--- src/rtl/serial_gteq_comparator.sv ---
// Bit-serial unsigned magnitude comparator: scans an operand pair MSB-first,
// stops at the first differing bit and returns gteq/gt/eq over valid/ready.
module serial_gteq_comparator #(
    parameter int unsigned N = 8
) (
    input  logic         clk,
    input  logic         rst_n,
    input  logic         in_valid,
    output logic         in_ready,
    input  logic [N-1:0] a,
    input  logic [N-1:0] b,
    output logic         out_valid,
    input  logic         out_ready,
    output logic         gteq,
    output logic         gt,
    output logic         eq
);

    localparam int unsigned IW = (N > 1) ? $clog2(N) : 1;

    typedef enum logic [1:0] {
        IDLE = 2'd0,
        SCAN = 2'd1,
        DONE = 2'd2
    } state_t;

    state_t          r_state;
    state_t          w_next_state;
    logic [N-1:0]    r_a_q;
    logic [N-1:0]    r_b_q;
    logic [IW-1:0]   r_idx;
    logic            r_in_ready;
    logic            r_out_valid;
    logic            r_gteq;
    logic            r_gt;
    logic            r_eq;

    logic            w_accept;
    logic            w_load_res;
    logic            w_dec;
    logic            w_res_gt;
    logic            w_res_eq;
    logic            w_bit_a;
    logic            w_bit_b;

    assign w_bit_a = r_a_q[r_idx];
    assign w_bit_b = r_b_q[r_idx];

    always_ff @(posedge clk or negedge rst_n) begin
        if (!rst_n) begin
            r_state <= IDLE;
        end else begin
            r_state <= w_next_state;
        end
    end

    always_comb begin
        w_next_state = r_state;
        w_accept     = 1'b0;
        w_load_res   = 1'b0;
        w_dec        = 1'b0;
        w_res_gt     = 1'b0;
        w_res_eq     = 1'b0;
        unique case (r_state)
            IDLE: begin
                if (in_valid && r_in_ready) begin
                    w_accept     = 1'b1;
                    w_next_state = SCAN;
                end
            end
            SCAN: begin
                if (w_bit_a != w_bit_b) begin
                    w_load_res   = 1'b1;
                    w_res_gt     = w_bit_a;
                    w_next_state = DONE;
                end else if (r_idx == '0) begin
                    w_load_res   = 1'b1;
                    w_res_eq     = 1'b1;
                    w_next_state = DONE;
                end else begin
                    w_dec = 1'b1;
                end
            end
            DONE: begin
                if (out_ready) begin
                    w_next_state = IDLE;
                end
            end
            default: w_next_state = IDLE;
        endcase
    end

    // Datapath and registered handshake outputs, steered by the FSM strobes
    always_ff @(posedge clk or negedge rst_n) begin
        if (!rst_n) begin
            r_a_q       <= '0;
            r_b_q       <= '0;
            r_idx       <= '0;
            r_in_ready  <= 1'b1;
            r_out_valid <= 1'b0;
            r_gteq      <= 1'b0;
            r_gt        <= 1'b0;
            r_eq        <= 1'b0;
        end else begin
            r_in_ready  <= (w_next_state == IDLE);
            r_out_valid <= (w_next_state == DONE);
            if (w_accept) begin
                r_a_q <= a;
                r_b_q <= b;
                r_idx <= IW'(N - 1);
            end else if (w_dec) begin
                r_idx <= r_idx - IW'(1);
            end
            if (w_load_res) begin
                r_gt   <= w_res_gt;
                r_eq   <= w_res_eq;
                r_gteq <= w_res_gt | w_res_eq;
            end
        end
    end

    assign in_ready  = r_in_ready;
    assign out_valid = r_out_valid;
    assign gteq      = r_gteq;
    assign gt        = r_gt;
    assign eq        = r_eq;

endmodule

--- config.mk ---
export PLATFORM = ihp-sg13g2
export DESIGN_NAME = serial_gteq_comparator
export DESIGN_NICKNAME = d
export VERILOG_FILES = /design/src/rtl/serial_gteq_comparator.sv
export SDC_FILE = /design/constraint.sdc
export NUM_CORES = 1
export LEC_CHECK = 0
export ABC_AREA = 1
export BUFFER_PORTS_ARGS = -buffer_cell sg13g2_buf_1
export CELL_PAD_IN_SITES_DETAIL_PLACEMENT = 0
export CELL_PAD_IN_SITES_GLOBAL_PLACEMENT = 2
export CORE_MARGIN = 20
export CORE_UTILIZATION = 34
export CTS_BUF_LIST = sg13g2_buf_8
export DETAILED_ROUTE_END_ITERATION = 8
export PLACE_DENSITY_LB_ADDON = 0.12
export SLEW_MARGIN = 40
export SYNTH_ARGS = -nofsm -noshare
export SYNTH_HDL_FRONTEND = slang
export SYNTH_SLANG_ARGS = --single-unit
export TNS_END_PERCENT = 5
--- constraint.sdc ---
create_clock -name clk -period 1.1 [get_ports clk]
set_input_delay 0.055 -clock clk [delete_from_list [all_inputs] [get_ports clk]]
set_output_delay 0.055 -clock clk [all_outputs]
set_load 0.03 [all_outputs]
# [Yosys cells after proc, flatten, opt, wreduce, memory -nomap -nowiden]
# Cells that the tools add are included.
[word_totals] reg_bits=26 latch_bits=0 ram_bits=0 rom_bits=0 input_bits=20 output_inout_bits=5 word_cells=44 memories=0
[classes] add_sub_neg=1 n_mul=0 n_div=0 magnitude_cmp=1 n_eq_ne=4 shift=0 mux=23 n_bitwise=1 n_reduce_logical=5
[op_table] cell="1-bit 2-to-1 mux" count=14
[op_table] cell="2-bit 2-to-1 mux" count=4
[op_table] cell="1-bit binary-select mux with 3-bit select" count=2
[op_table] cell="3-bit 2-to-1 mux" count=2
[op_table] cell="2-bit one-hot mux with 3 select lines" count=1
[op_table] cell="2-bit equality test, second input constant" count=2
[op_table] cell="2-bit zero test" count=2
[op_table] cell="3-bit by 4-bit < comparator with 1-bit output, second input constant" count=1
[op_table] cell="3-bit zero test" count=1
[op_table] cell="3-bit by 1-bit subtractor with 3-bit output, second input constant" count=1
[op_table] cell="2-bit by 1-bit equality test with 1-bit output, second input constant" count=1
[op_table] cell="2-bit nonzero test" count=1
[op_table] cell="1-bit logical AND" count=1
[op_table] cell="1-bit != test" count=1
[op_table] cell="1-bit bitwise OR" count=1

# [Logic depth before layout (Yosys ltp)]
# Gate-level depths: netlist of the first run.
[depth] ltp_word=7 depth_mapped=13 depth_no_buf=13

# [Least setup slack after synthesis of the first run]
# OpenSTA, ideal clock, no wires.
[synth_path] path_type="register to register" start="register r_idx[2]" end="register r_in_ready, in the netlist in_ready" setup_ns=0.121 arrival_ns=0.915 required_ns=0.979 setup_slack_ns=0.064 stages_incl_launch_ff=13 path_buffers=1 period_less_slack_ns=1.036 path_cell_list="dfrbpq_1 > buf_16 > nand2_1 > nand3_1 > nand2_1 > nand2_1 > nand2_2 > nand2_2 > nand2_2 > nand2_2 > inv_1 > a21oi_2 > nand2b_1"
[synth_between] elab_chain_cells=6 elab_cells_between_ends=10 classes_between="eq/ne (1); mux (7); reduce/logical (2)"
[synth_rtl] element="from (decl)" line="31" text="logic [IW-1:0] r_idx;"
[synth_rtl] element="from (signal assigned)" line="110" text="r_idx <= IW'(N - 1);"
[synth_rtl] element="from (signal assigned)" line="112" text="r_idx <= r_idx - IW'(1);"
[synth_rtl] element="1-bit binary-select mux with 3-bit select (on tied branches)" line="46, 47"
[synth_rtl] element="1-bit 2-to-1 mux (on tied branches)" line="46, 47"
[synth_rtl] element="1-bit != test" line="72" text="if (w_bit_a != w_bit_b) begin"
[synth_rtl] element="2-bit 2-to-1 mux *" line="72"
[synth_rtl] element="2-bit one-hot mux with 3 select lines *" line="64" text="unique case (r_state)"
[synth_rtl] element="2-bit zero test *" line="105" text="r_in_ready <= (w_next_state == IDLE);"
[synth_rtl] element="to (signal assigned)" line="105"
[synth_rtl] element="to (decl)" line="32" text="logic r_in_ready;"
# Mark *: on every way between the ends. The rest lies on a longest branch, timed or not. The select of a mux whose other input is x is not followed.
# A chain may end at the register's enable or synchronous reset.

# [Worst setup path after layout of the first run]
[layout_path] start="register r_idx[2]" end="register r_idx[1]"
[layout_between] elab_chain_cells=6 elab_cells_between_ends=10 classes_between="eq/ne (1); mux (7); reduce/logical (2)"
[layout_rtl] element="1-bit binary-select mux with 3-bit select (on tied branches)" line="46, 47"
[layout_rtl] element="1-bit 2-to-1 mux (on tied branches)" line="46, 47"
[layout_rtl] element="1-bit != test" line="72"
[layout_rtl] element="1-bit 2-to-1 mux *" line="72"
[layout_rtl] element="1-bit 2-to-1 mux *" line="64"
[layout_rtl] element="2-bit nonzero test (no source line) *"
# Marks and branches as above.

==> flow_metrics.py, run 1 <==
metrics = {
    "setup_path": {
        "cp.arrival_ns": 1.13,
        "path_class": "reg -> reg",
        "critPathMaxFanout": 5,
        "startpoint_type": "register",
        "worstPathRequired_ns": 1.13,
        "end_kind": "register",
    },
    "die": {
        "dieArea_mm2": 0.0150,
        "nWellTaps": 0,
        "die_w_um": 122,
        "die_h_um": 122,
        "start_util_pct": 35.5,
        "ios": 25,
        "num_rows": 21,
        "core_area_mm2": 0.00652,
    },
    "clocking": {
        "holdBufCountCts": 0,
        "path_clk_slew_ns": 0.03,
        "cts.sinks": 25,
        "htree_levels": 2,
        "clock_latency_ns": 0.14,
        "cts_tree": "built",
        "cts_buffers": 5,
        "cts-root-buf": "buf_8",
        "cts_buffer_depth": 2,
    },
    "pwr": {
        "ir_worst_vdd_v": 0.0128,
        "powerDensity_mw_per_mm2": 1340,
        "leakage_nw": 245,
    },
    "flow_run": {
        "drv_cap": 0,
    },
    "detailed_routing": {
        "num_vias": 977,
        "drc": 0,
        "first_pass_iters": 4,
        "drt_iter0_drc": 20,
        "wire_per_inst_um": 22.8,
        "routed_wl_um": 4170,
        "ant_nets": 0,
        "via_per_inst": 5.34,
    },
    "timing": {
        "finalCritPeriodShare_pct": 100,
        "drv_slew": 0,
        "fin_setup_tns_ns": -0.00181,
        "rsz0062_at_grt": "yes",
        "drv_fanout": 0,
        "skew_ns": 0.00197,
        "slew_headroom_pct": 90.4,
        "tightest_slew_ns": 0.240,
        "finalHoldViolations": 0,
        "fmax_mhz": 908,
        "fin_crit_ns": 1.10,
        "fin_ws_ns": -0.00181,
        "setup_viol_count_final": 1,
    },
    "yosys": {
        "synth_area_mm2": 0.00231,
        "syn_nets": 159,
        "synth_warnings": 1,
        "syn_inst": 139,
        "ys_seq_elements": 25,
        "syn_area_per_cell_um2": 16.6,
        "ys_types": 21,
        "ys_seq_area_share_pct": 52.9,
    },
    "cells_and_area": {
        "fin_nets": 202,
        "drive_gt1_share_pct": 22.4,
        "stdcell_area_mm2": 0.00275,
        "n_antenna_cell": 0,
        "areaGrowthSynthToFinish_pct": 18.7,
    },
    "global_route": {
        "grt_pass1_vias": 1057,
        "grtUsageTotal_pct": 4.10,
        "grt_pass1_wl_um": 6750,
        "grt.overflow.total": 0,
        "grt_max_degree": 9,
        "antenna_found_initial": 0,
    },
    "outcome": {
        "status": "finished with violations",
        "violations": "negative setup slack",
    },
    "placed_design": {
        "numPortBuffers": 24,
        "place_hpwl_um": 3340,
        "placed_cell_area_mm2": 0.00255,
        "gp_congestion": 0.499,
    },
    "min_path": {
        "min_path_type": "in -> reg",
    },
}
-- routing by layer --
metal | GRT usage (%) | wire (um) | vias up
Metal1 | - | - | 541
Metal2 | 10.2 | 2270 | 432
Metal3 | 6.65 | 1890 | 4
Metal4 | 0 | 7 | 0
Metal5 | 0 | 0 | -
-- synth_stat cells --
cell type	instances	area, um2
inv_2	2	14.5
buf_1	2	14.5
nor2_2	1	10.9
mux2_1	11	200
nor2_1	9	65.3
inv_1	15	81.6
nor2b_1	2	18.1
nand4_1	1	10.9
and3_1	1	12.7
dfrbpq_1	25	1220
a21oi_1	2	18.1
nand2_1	31	225
nand2b_1	5	45.4
nand2_2	14	152
buf_16	1	45.4
a21oi_2	2	29.0
o21ai_1	6	54.4
nand3b_1	1	12.7
buf_2	1	9.07
nand2b_2	1	14.5
nand3_1	6	54.4
-- cells by family (layout without fill, tap and decap cells) --
logic type	after synthesis	in the layout	synth area share, %
buf+inv	21	65	7.14
simple gates	72	72	26.9
mux	11	11	8.63
compound gates	10	10	4.39
flops	25	25	52.9
-- cells in the final DEF, fill, tap and decap left out, types with 3 or more instances in the layout --
master	Yosys	routed
buf_8	0	7
nand3_1	6	6
mux2_1	11	11
nand2b_1	5	5
inv_1	15	18
a21oi_2	2	3
nand2_1	31	25
nor2_2	1	3
buf_2	1	3
buf_1	2	35
dfrbpq_1	25	23
nor2_1	9	7
o21ai_1	6	6
nand2_2	14	20
-- worst max-delay path, cell delays in order, from the launching register on --
cell,delay (ns)
dfrbpq_2,0.21
buf_2,0.09
nand2_1,0.06
nand2_2,0.05
nand2_1,0.07
nand2_2,0.06
inv_1,0.04
nand2_2,0.04
nand2_2,0.04
nand2_2,0.05
nand4_1,0.13
buf_1,0.10
nand3_1,0.03
-- registers in the layout (all words and copies together), names as in the netlist --
register	count
gteq	1
in_ready	1
r_b_q	8
gt	1
r_idx	3
r_a_q	8
out_valid	1
eq	1
r_state	1
-- timing repair --
action,CTS,global route
gates resized for setup,2,11
pin swaps,0,2
setup buffers,0,1
endpoints found under the hold margin,0,0
setup endpoints to repair,7,9
-- metrics by stage --
| stage | total power, mW | worst slack [ns] | cells | util, % | hold WS, ns |
|---|---|---|---|---|---|
| final | 3.67 | -0.00181 | 183 | 42.1 | 0.0771 |
| after global routing | 3.90 | -0.0971 | 183 | 42.1 | 0.0787 |
| after CTS | 3.65 | 0.00314 | 182 | 41.4 | 0.0709 |
| after detailed placement | 3.05 | -0.0158 | 174 | 39.1 | 0.226 |
| after global placement | 3.03 | -0.00352 | 174 | 39.1 | 0.217 |
| after floorplan | 2.74 | 0.0642 | 139 | - | 0.152 |
-- where the power goes --
| group | internal, mW | switching (mW) | total [mW] |
|---|---|---|---|
| Sequential | 1.79 | 0.135 | 1.92 |
| Combinational | 0.539 | 0.633 | 1.17 |
| Clock | 0.344 | 0.231 | 0.575 |
| Total | 2.67 | 0.999 | 3.67 |
-- worst paths after layout --
path | from | endpoint | slack [ns] | cells after the start
worst min register to register | gt | gt | 0.29 | 2
max in group asynchronous | rst_n | r_a_q[1] | 0.58 | 2
worst max-delay path | r_idx[2] | r_idx[1] | -0.002 | 12
worst max register to register | r_idx[2] | r_idx[1] | -0.002 | 12
worst min-delay path | b[7] | r_b_q[7] | 0.08 | 3
min in group asynchronous | rst_n | out_valid | 0.21 | 1
-- cell type report --
| class | count | area, um2 |
|---|---|---|
| clock buffer | 5 | 118 |
| clock inverter | 3 | 16.3 |
| fill | 430 | 3770 |
| inverter | 17 | 96.2 |
| multi-input combinational | 93 | 958 |
| sequential | 25 | 1230 |
| timing repair buffer | 40 | 328 |
(Power assumes the default switching activity.)
==> run 2, diff against run 1 <==
Settings changed: CORE_MARGIN 20 to default, SKIP_LAST_GASP from default to 1, SLEW_MARGIN 40 to 25.
==> flow_metrics.py, run 2 (synthesized netlist as in run 1, its figures left out) <==
metrics = {
    "outcome": {
        "status": "completed",
    },
    "cells_and_area": {
        "drive_gt1_share_pct": 23.6,
        "fillers": 424,
        "stdcell_area_mm2": 0.00276,
        "n_antenna_cell": 0,
        "reg_top3": "r_a_q x8, r_b_q x8, r_idx x3",
        "fin_nets": 201,
        "mostFrequentLayoutCell": "buf_1",
        "mostFrequentLayoutCells": "buf_1 (34), nand2_1 (25), dfrbpq_1 (23), nand2_2 (20), inv_1 (17)",
        "areaGrowthSynthToFinish_pct": 19.4,
    },
    "setup_path": {
        "rr_worst_depth": 13,
        "worstPathRequired_ns": 1.13,
        "startpoint_type": "register",
        "critPathMaxFanout": 5,
        "end_kind": "register",
        "path_class": "reg -> reg",
        "cp.arrival_ns": 1.10,
    },
    "clocking": {
        "cts.sinks": 25,
        "cts_setup_buffers": 0,
        "cts_buffers": 5,
        "clock_latency_ns": 0.14,
        "htree_levels": 2,
        "path_clk_slew_ns": 0.03,
        "holdBufCountCts": 0,
        "cts_buffer_depth": 2,
        "cts-root-buf": "buf_8",
        "cts_tree": "built",
    },
    "die": {
        "core_area_mm2": 0.00652,
        "nWellTaps": 0,
        "die_h_um": 117,
        "num_rows": 21,
        "die_w_um": 117,
        "ios": 25,
        "dieArea_mm2": 0.0138,
        "start_util_pct": 35.5,
    },
    "placed_design": {
        "dp_slack_ns": -0.0144,
        "numPortBuffers": 24,
        "gp_congestion": 0.479,
        "placed_cell_area_mm2": 0.00255,
        "place_hpwl_um": 3100,
    },
    "timing": {
        "drv_slew": 0,
        "setup_viol_count_final": 0,
        "hold-worst-slack_ns": 0.0724,
        "fin_ws_ns": 0.0325,
        "finalCritPeriodShare_pct": 97.0,
        "drv_fanout": 0,
        "fin_crit_ns": 1.07,
        "fin_setup_tns_ns": 0,
        "skew_ns": 0.00227,
        "tightest_slew_ns": 0.230,
        "finalHoldViolations": 0,
        "slew_headroom_pct": 90.8,
        "rsz0062_at_grt": "yes",
        "fmax_mhz": 937,
    },
    "global_route": {
        "grt_pass1_vias": 1071,
        "grt_pass1_wl_um": 6130,
        "grt.overflow.total": 0,
        "grtUsageTotal_pct": 4.07,
        "antenna_found_initial": 0,
        "grt_max_degree": 9,
    },
    "pwr": {
        "powerDensity_mw_per_mm2": 1320,
        "leakage_nw": 247,
        "ir_worst_vdd_v": 0.0187,
        "power_mw": 3.66,
    },
    "min_path": {
        "worstHoldPathCells": 3,
        "min_path_type": "in -> reg",
    },
    "detailed_routing": {
        "drt_iter0_drc": 33,
        "routed_wl_um": 3820,
        "num_vias": 945,
        "wirelength_metal2_um": 2030,
        "via_per_inst": 5.19,
        "first_pass_iters": 4,
        "drc": 0,
        "ant_nets": 0,
        "wire_per_inst_um": 21.0,
        "dr_wl_metal4_um": 17,
        "metal3_wirelength_um": 1780,
    },
    "flow_run": {
        "drv_cap": 0,
    },
}
==> run 2: cell types whose count changed in the layout (fill, tap and decap cells not counted) <==
cell | previous run | this run
inv_1 | 18 | 17
nor2_2 | 3 | 4
buf_1 | 35 | 34
nor2_1 | 7 | 6
buf_8 | 7 | 8
buf_2 | 3 | 2
inv_4 | 0 | 1
==> run 2: timing repair <==
action | 4_1_cts | 5_1_grt
gates resized for setup | 2 | 15
setup endpoints to repair | 5 | 9
pin swaps | 0 | 7
hold endpoints to repair | 0 | 0
==> run 2: power breakdown <==
part | internal [mW] | switching [mW] | total (mW)
registers | 1.79 | 0.131 | 1.92
clock network | 0.344 | 0.231 | 0.575
logic | 0.550 | 0.616 | 1.17
total | 2.68 | 0.977 | 3.66
==> run 2: layout make-up <==
class,instances,area [um2],share of cell area (%)
Sequential cell,25,1230,44.5
Multi-Input combinational cell,93,962,34.8
Timing Repair Buffer,39,336,12.2
Clock buffer,5,118,4.27
Inverter,17,102,3.68
Clock inverter,3,16.3,0.591
==> run 2: worst max-delay path, cell delays in order (launching register included) <==
cell      delay (ns)
dfrbpq_2        0.22
buf_2           0.09
nor2_1          0.06
nor2_1          0.04
nand2_1         0.04
nand2_2         0.06
inv_1           0.05
nand2_2         0.05
nand2_2         0.03
nand2_2         0.07
nand2_2         0.04
nand2_2         0.08
nand2_2         0.05
nand2b_1        0.06
==> run 2: worst paths after layout <==
kind,start,to,slack (ns)
setup / recovery,r_idx[2],in_ready,0.03
hold / removal,a[7],r_a_q[7],0.07
max in group asynchronous,rst_n,r_b_q[1],0.60
min in group asynchronous,rst_n,out_valid,0.21
setup reg to reg,r_idx[2],in_ready,0.03
hold reg to reg,gt,gt,0.29
==> run 2: per-layer routing <==
metal	track usage, %	vias to the layer above	part of all wire [%]
Metal4	0	0	0.45
Metal2	9.85	401	53
Metal1	-	539	-
Metal3	6.79	5	46
Metal5	0	-	0
==> run 2: metrics by stage <==
stage | utilization (%) | instances
floorplan | - | 139
global placement | 39.1 | 174
detailed placement | 39.1 | 174
CTS | 41.4 | 182
global route | 42.4 | 182
finish | 42.4 | 182
==> run 3, diff against run 2 <==
Settings changed: CORE_UTILIZATION 34 to 33, CTS_BUF_LIST sg13g2_buf_8 to default.
==> flow_metrics.py, run 3 (synthesized netlist as in run 1, its figures left out) <==
metrics = {
    "clocking": {
        "cts_tree": "built",
        "clock_latency_ns": 0.20,
        "path_clk_slew_ns": 0.05,
        "cts-root-buf": "buf_4",
        "cts.sinks": 25,
        "cts_buffer_depth": 2,
        "htree_levels": 2,
        "cts_buffers": 5,
    },
    "detailed_routing": {
        "ant_nets": 0,
        "num_vias": 990,
        "routed_wl_um": 4110,
        "via_per_inst": 5.27,
        "metal3_wirelength_um": 1800,
        "dr_wl_metal4_um": 26,
        "top_layer_used": "Metal4",
        "first_pass_iters": 4,
        "drc": 0,
        "wire_per_inst_um": 21.8,
        "drt_iter0_drc": 27,
        "wirelength_metal2_um": 2280,
    },
    "die": {
        "nWellTaps": 0,
        "die_w_um": 119,
        "dieArea_mm2": 0.0141,
        "die_h_um": 119,
        "ios": 25,
        "start_util_pct": 35.1,
        "num_rows": 21,
        "core_area_mm2": 0.00659,
    },
    "cells_and_area": {
        "reg_top3": "r_a_q x8, r_b_q x8, r_idx x3",
        "mostFrequentLayoutCell": "buf_1",
        "fin_nets": 207,
        "n_antenna_cell": 0,
        "final_util_pct": 41.9,
        "drive_gt1_share_pct": 26.6,
        "areaGrowthSynthToFinish_pct": 19.5,
        "mostFrequentLayoutCells": "buf_1 (38), nand2_1 (23), dfrbpq_1 (23), nand2_2 (22), inv_1 (16)",
    },
    "global_route": {
        "grt_pass1_vias": 1123,
        "grt_max_degree": 9,
        "antenna_found_initial": 0,
        "grt.overflow.total": 0,
        "grt_pass1_wl_um": 6820,
        "grtUsageTotal_pct": 4.48,
    },
    "outcome": {
        "violations": "negative setup slack",
        "status": "finished with violations",
    },
    "pwr": {
        "power_frac_comb_pct": 34.4,
        "p_int_mw": 2.52,
        "p_sw_share_pct": 28.5,
        "p_clk_share_pct": 11.0,
        "leakage_nw": 249,
        "power_mw": 3.52,
        "p_switching_mw": 1.00,
        "power_frac_seq_pct": 54.6,
        "ir_worst_vdd_v": 0.0114,
        "powerDensity_mw_per_mm2": 1270,
    },
    "timing": {
        "skew_ns": 0.00460,
        "finalCritPeriodShare_pct": 103,
        "fmax_mhz": 884,
        "drv_fanout": 0,
        "hold-worst-slack_ns": 0.0149,
        "fin_setup_tns_ns": -0.0866,
        "fin_crit_ns": 1.13,
        "fin_ws_ns": -0.0311,
        "slew_headroom_pct": 89.6,
        "rsz0062_at_grt": "yes",
        "finalHoldViolations": 0,
        "setup_viol_count_final": 6,
        "tightest_slew_ns": 0.261,
        "drv_slew": 0,
    },
    "placed_design": {
        "place_hpwl_um": 3240,
        "gp_congestion": 0.456,
        "dp_slack_ns": -0.0784,
        "numPortBuffers": 24,
    },
    "setup_path": {
        "path_common_cell": "nand2_2",
        "cpPeakStageDelay_ns": 0.26,
        "startpoint_type": "register",
        "path_class": "reg -> reg",
        "end_kind": "register",
        "cp.arrival_ns": 1.22,
        "crit_chain": "buf_8 -> nand2_2 -> nand3_1 -> nand2_2 -> a21oi_2 -> nand2_2 -> nand2_2 -> nand4_1 -> nand2_1 -> nand2_2",
        "worstPathRequired_ns": 1.19,
        "critPathMaxFanout": 7,
        "slowest_stage": "dfrbpq_2",
    },
    "flow_run": {
        "drv_cap": 0,
    },
    "min_path": {
        "min_path_type": "in -> reg",
    },
}
## run 3: cell count changes in the layout (fill, tap and decap cells not counted), sizes merged
cell | before | now
buf | 44 | 50
## run 3: final timing paths
kind | from | end | slack, ns | cells after the start
worst max register to register | r_idx[2] | r_idx[2] | -0.03 | 10
worst min-delay path | a[2] | r_a_q[2] | 0.01 | 3
max in group asynchronous | rst_n | r_a_q[2] | 0.64 | 2
worst max-delay path | r_idx[2] | r_idx[2] | -0.03 | 10
min in group asynchronous | rst_n | r_b_q[5] | 0.15 | 1
worst min register to register | gt | gt | 0.29 | 2
## run 3: power by group through the flow
stage | clock network, mW | logic [mW] | registers (mW)
6_report | 0.387 | 1.21 | 1.92
5_1_grt | 0.441 | 1.35 | 1.96
4_1_cts | 0.403 | 1.21 | 1.93
3_5_place_dp | 0 | 1.11 | 1.94
3_3_place_gp | 0 | 1.09 | 1.93
2_1_floorplan | 0 | 0.809 | 1.93
## run 3: repair_timing
item | CTS | global route
pin swaps | 12 | 2
hold endpoints to repair | 0 | 0
gates resized for setup | 20 | 3
endpoints found under the setup margin | 9 | 9
setup buffers | 2 | 0
hold buffers | 0 | 0
## run 3: layout make-up
class | instances | area, um2
timing repair buffer | 45 | 368
sequential | 25 | 1230
fill | 433 | 3830
multi-input combinational | 93 | 976
clock buffer | 5 | 72.6
clock inverter | 3 | 16.3
inverter | 17 | 103
## run 3: critical path, delay by kind of cell, from the launching register on
| family | cells | cell delay [ns] |
|---|---|---|
| AND/OR/NAND/NOR | 8 | 0.56 |
| buffers and inverters | 1 | 0.11 |
| flip-flops | 1 | 0.26 |
| AO/OA/AOI/OAI | 1 | 0.09 |
## run 3: through the flow
step | instances | cell area (um2)
4_1_cts | 188 | 2760
2_1_floorplan | 139 | 2310
6_report | 188 | 2770
5_1_grt | 188 | 2770
3_3_place_gp | 178 | 2570
3_5_place_dp | 178 | 2570
## run 3: layer usage
metal	vias to the layer above	GRT usage, %
Metal1	552	-
Metal2	432	11.5
Metal3	6	6.99
Metal4	0	0
Metal5	-	0
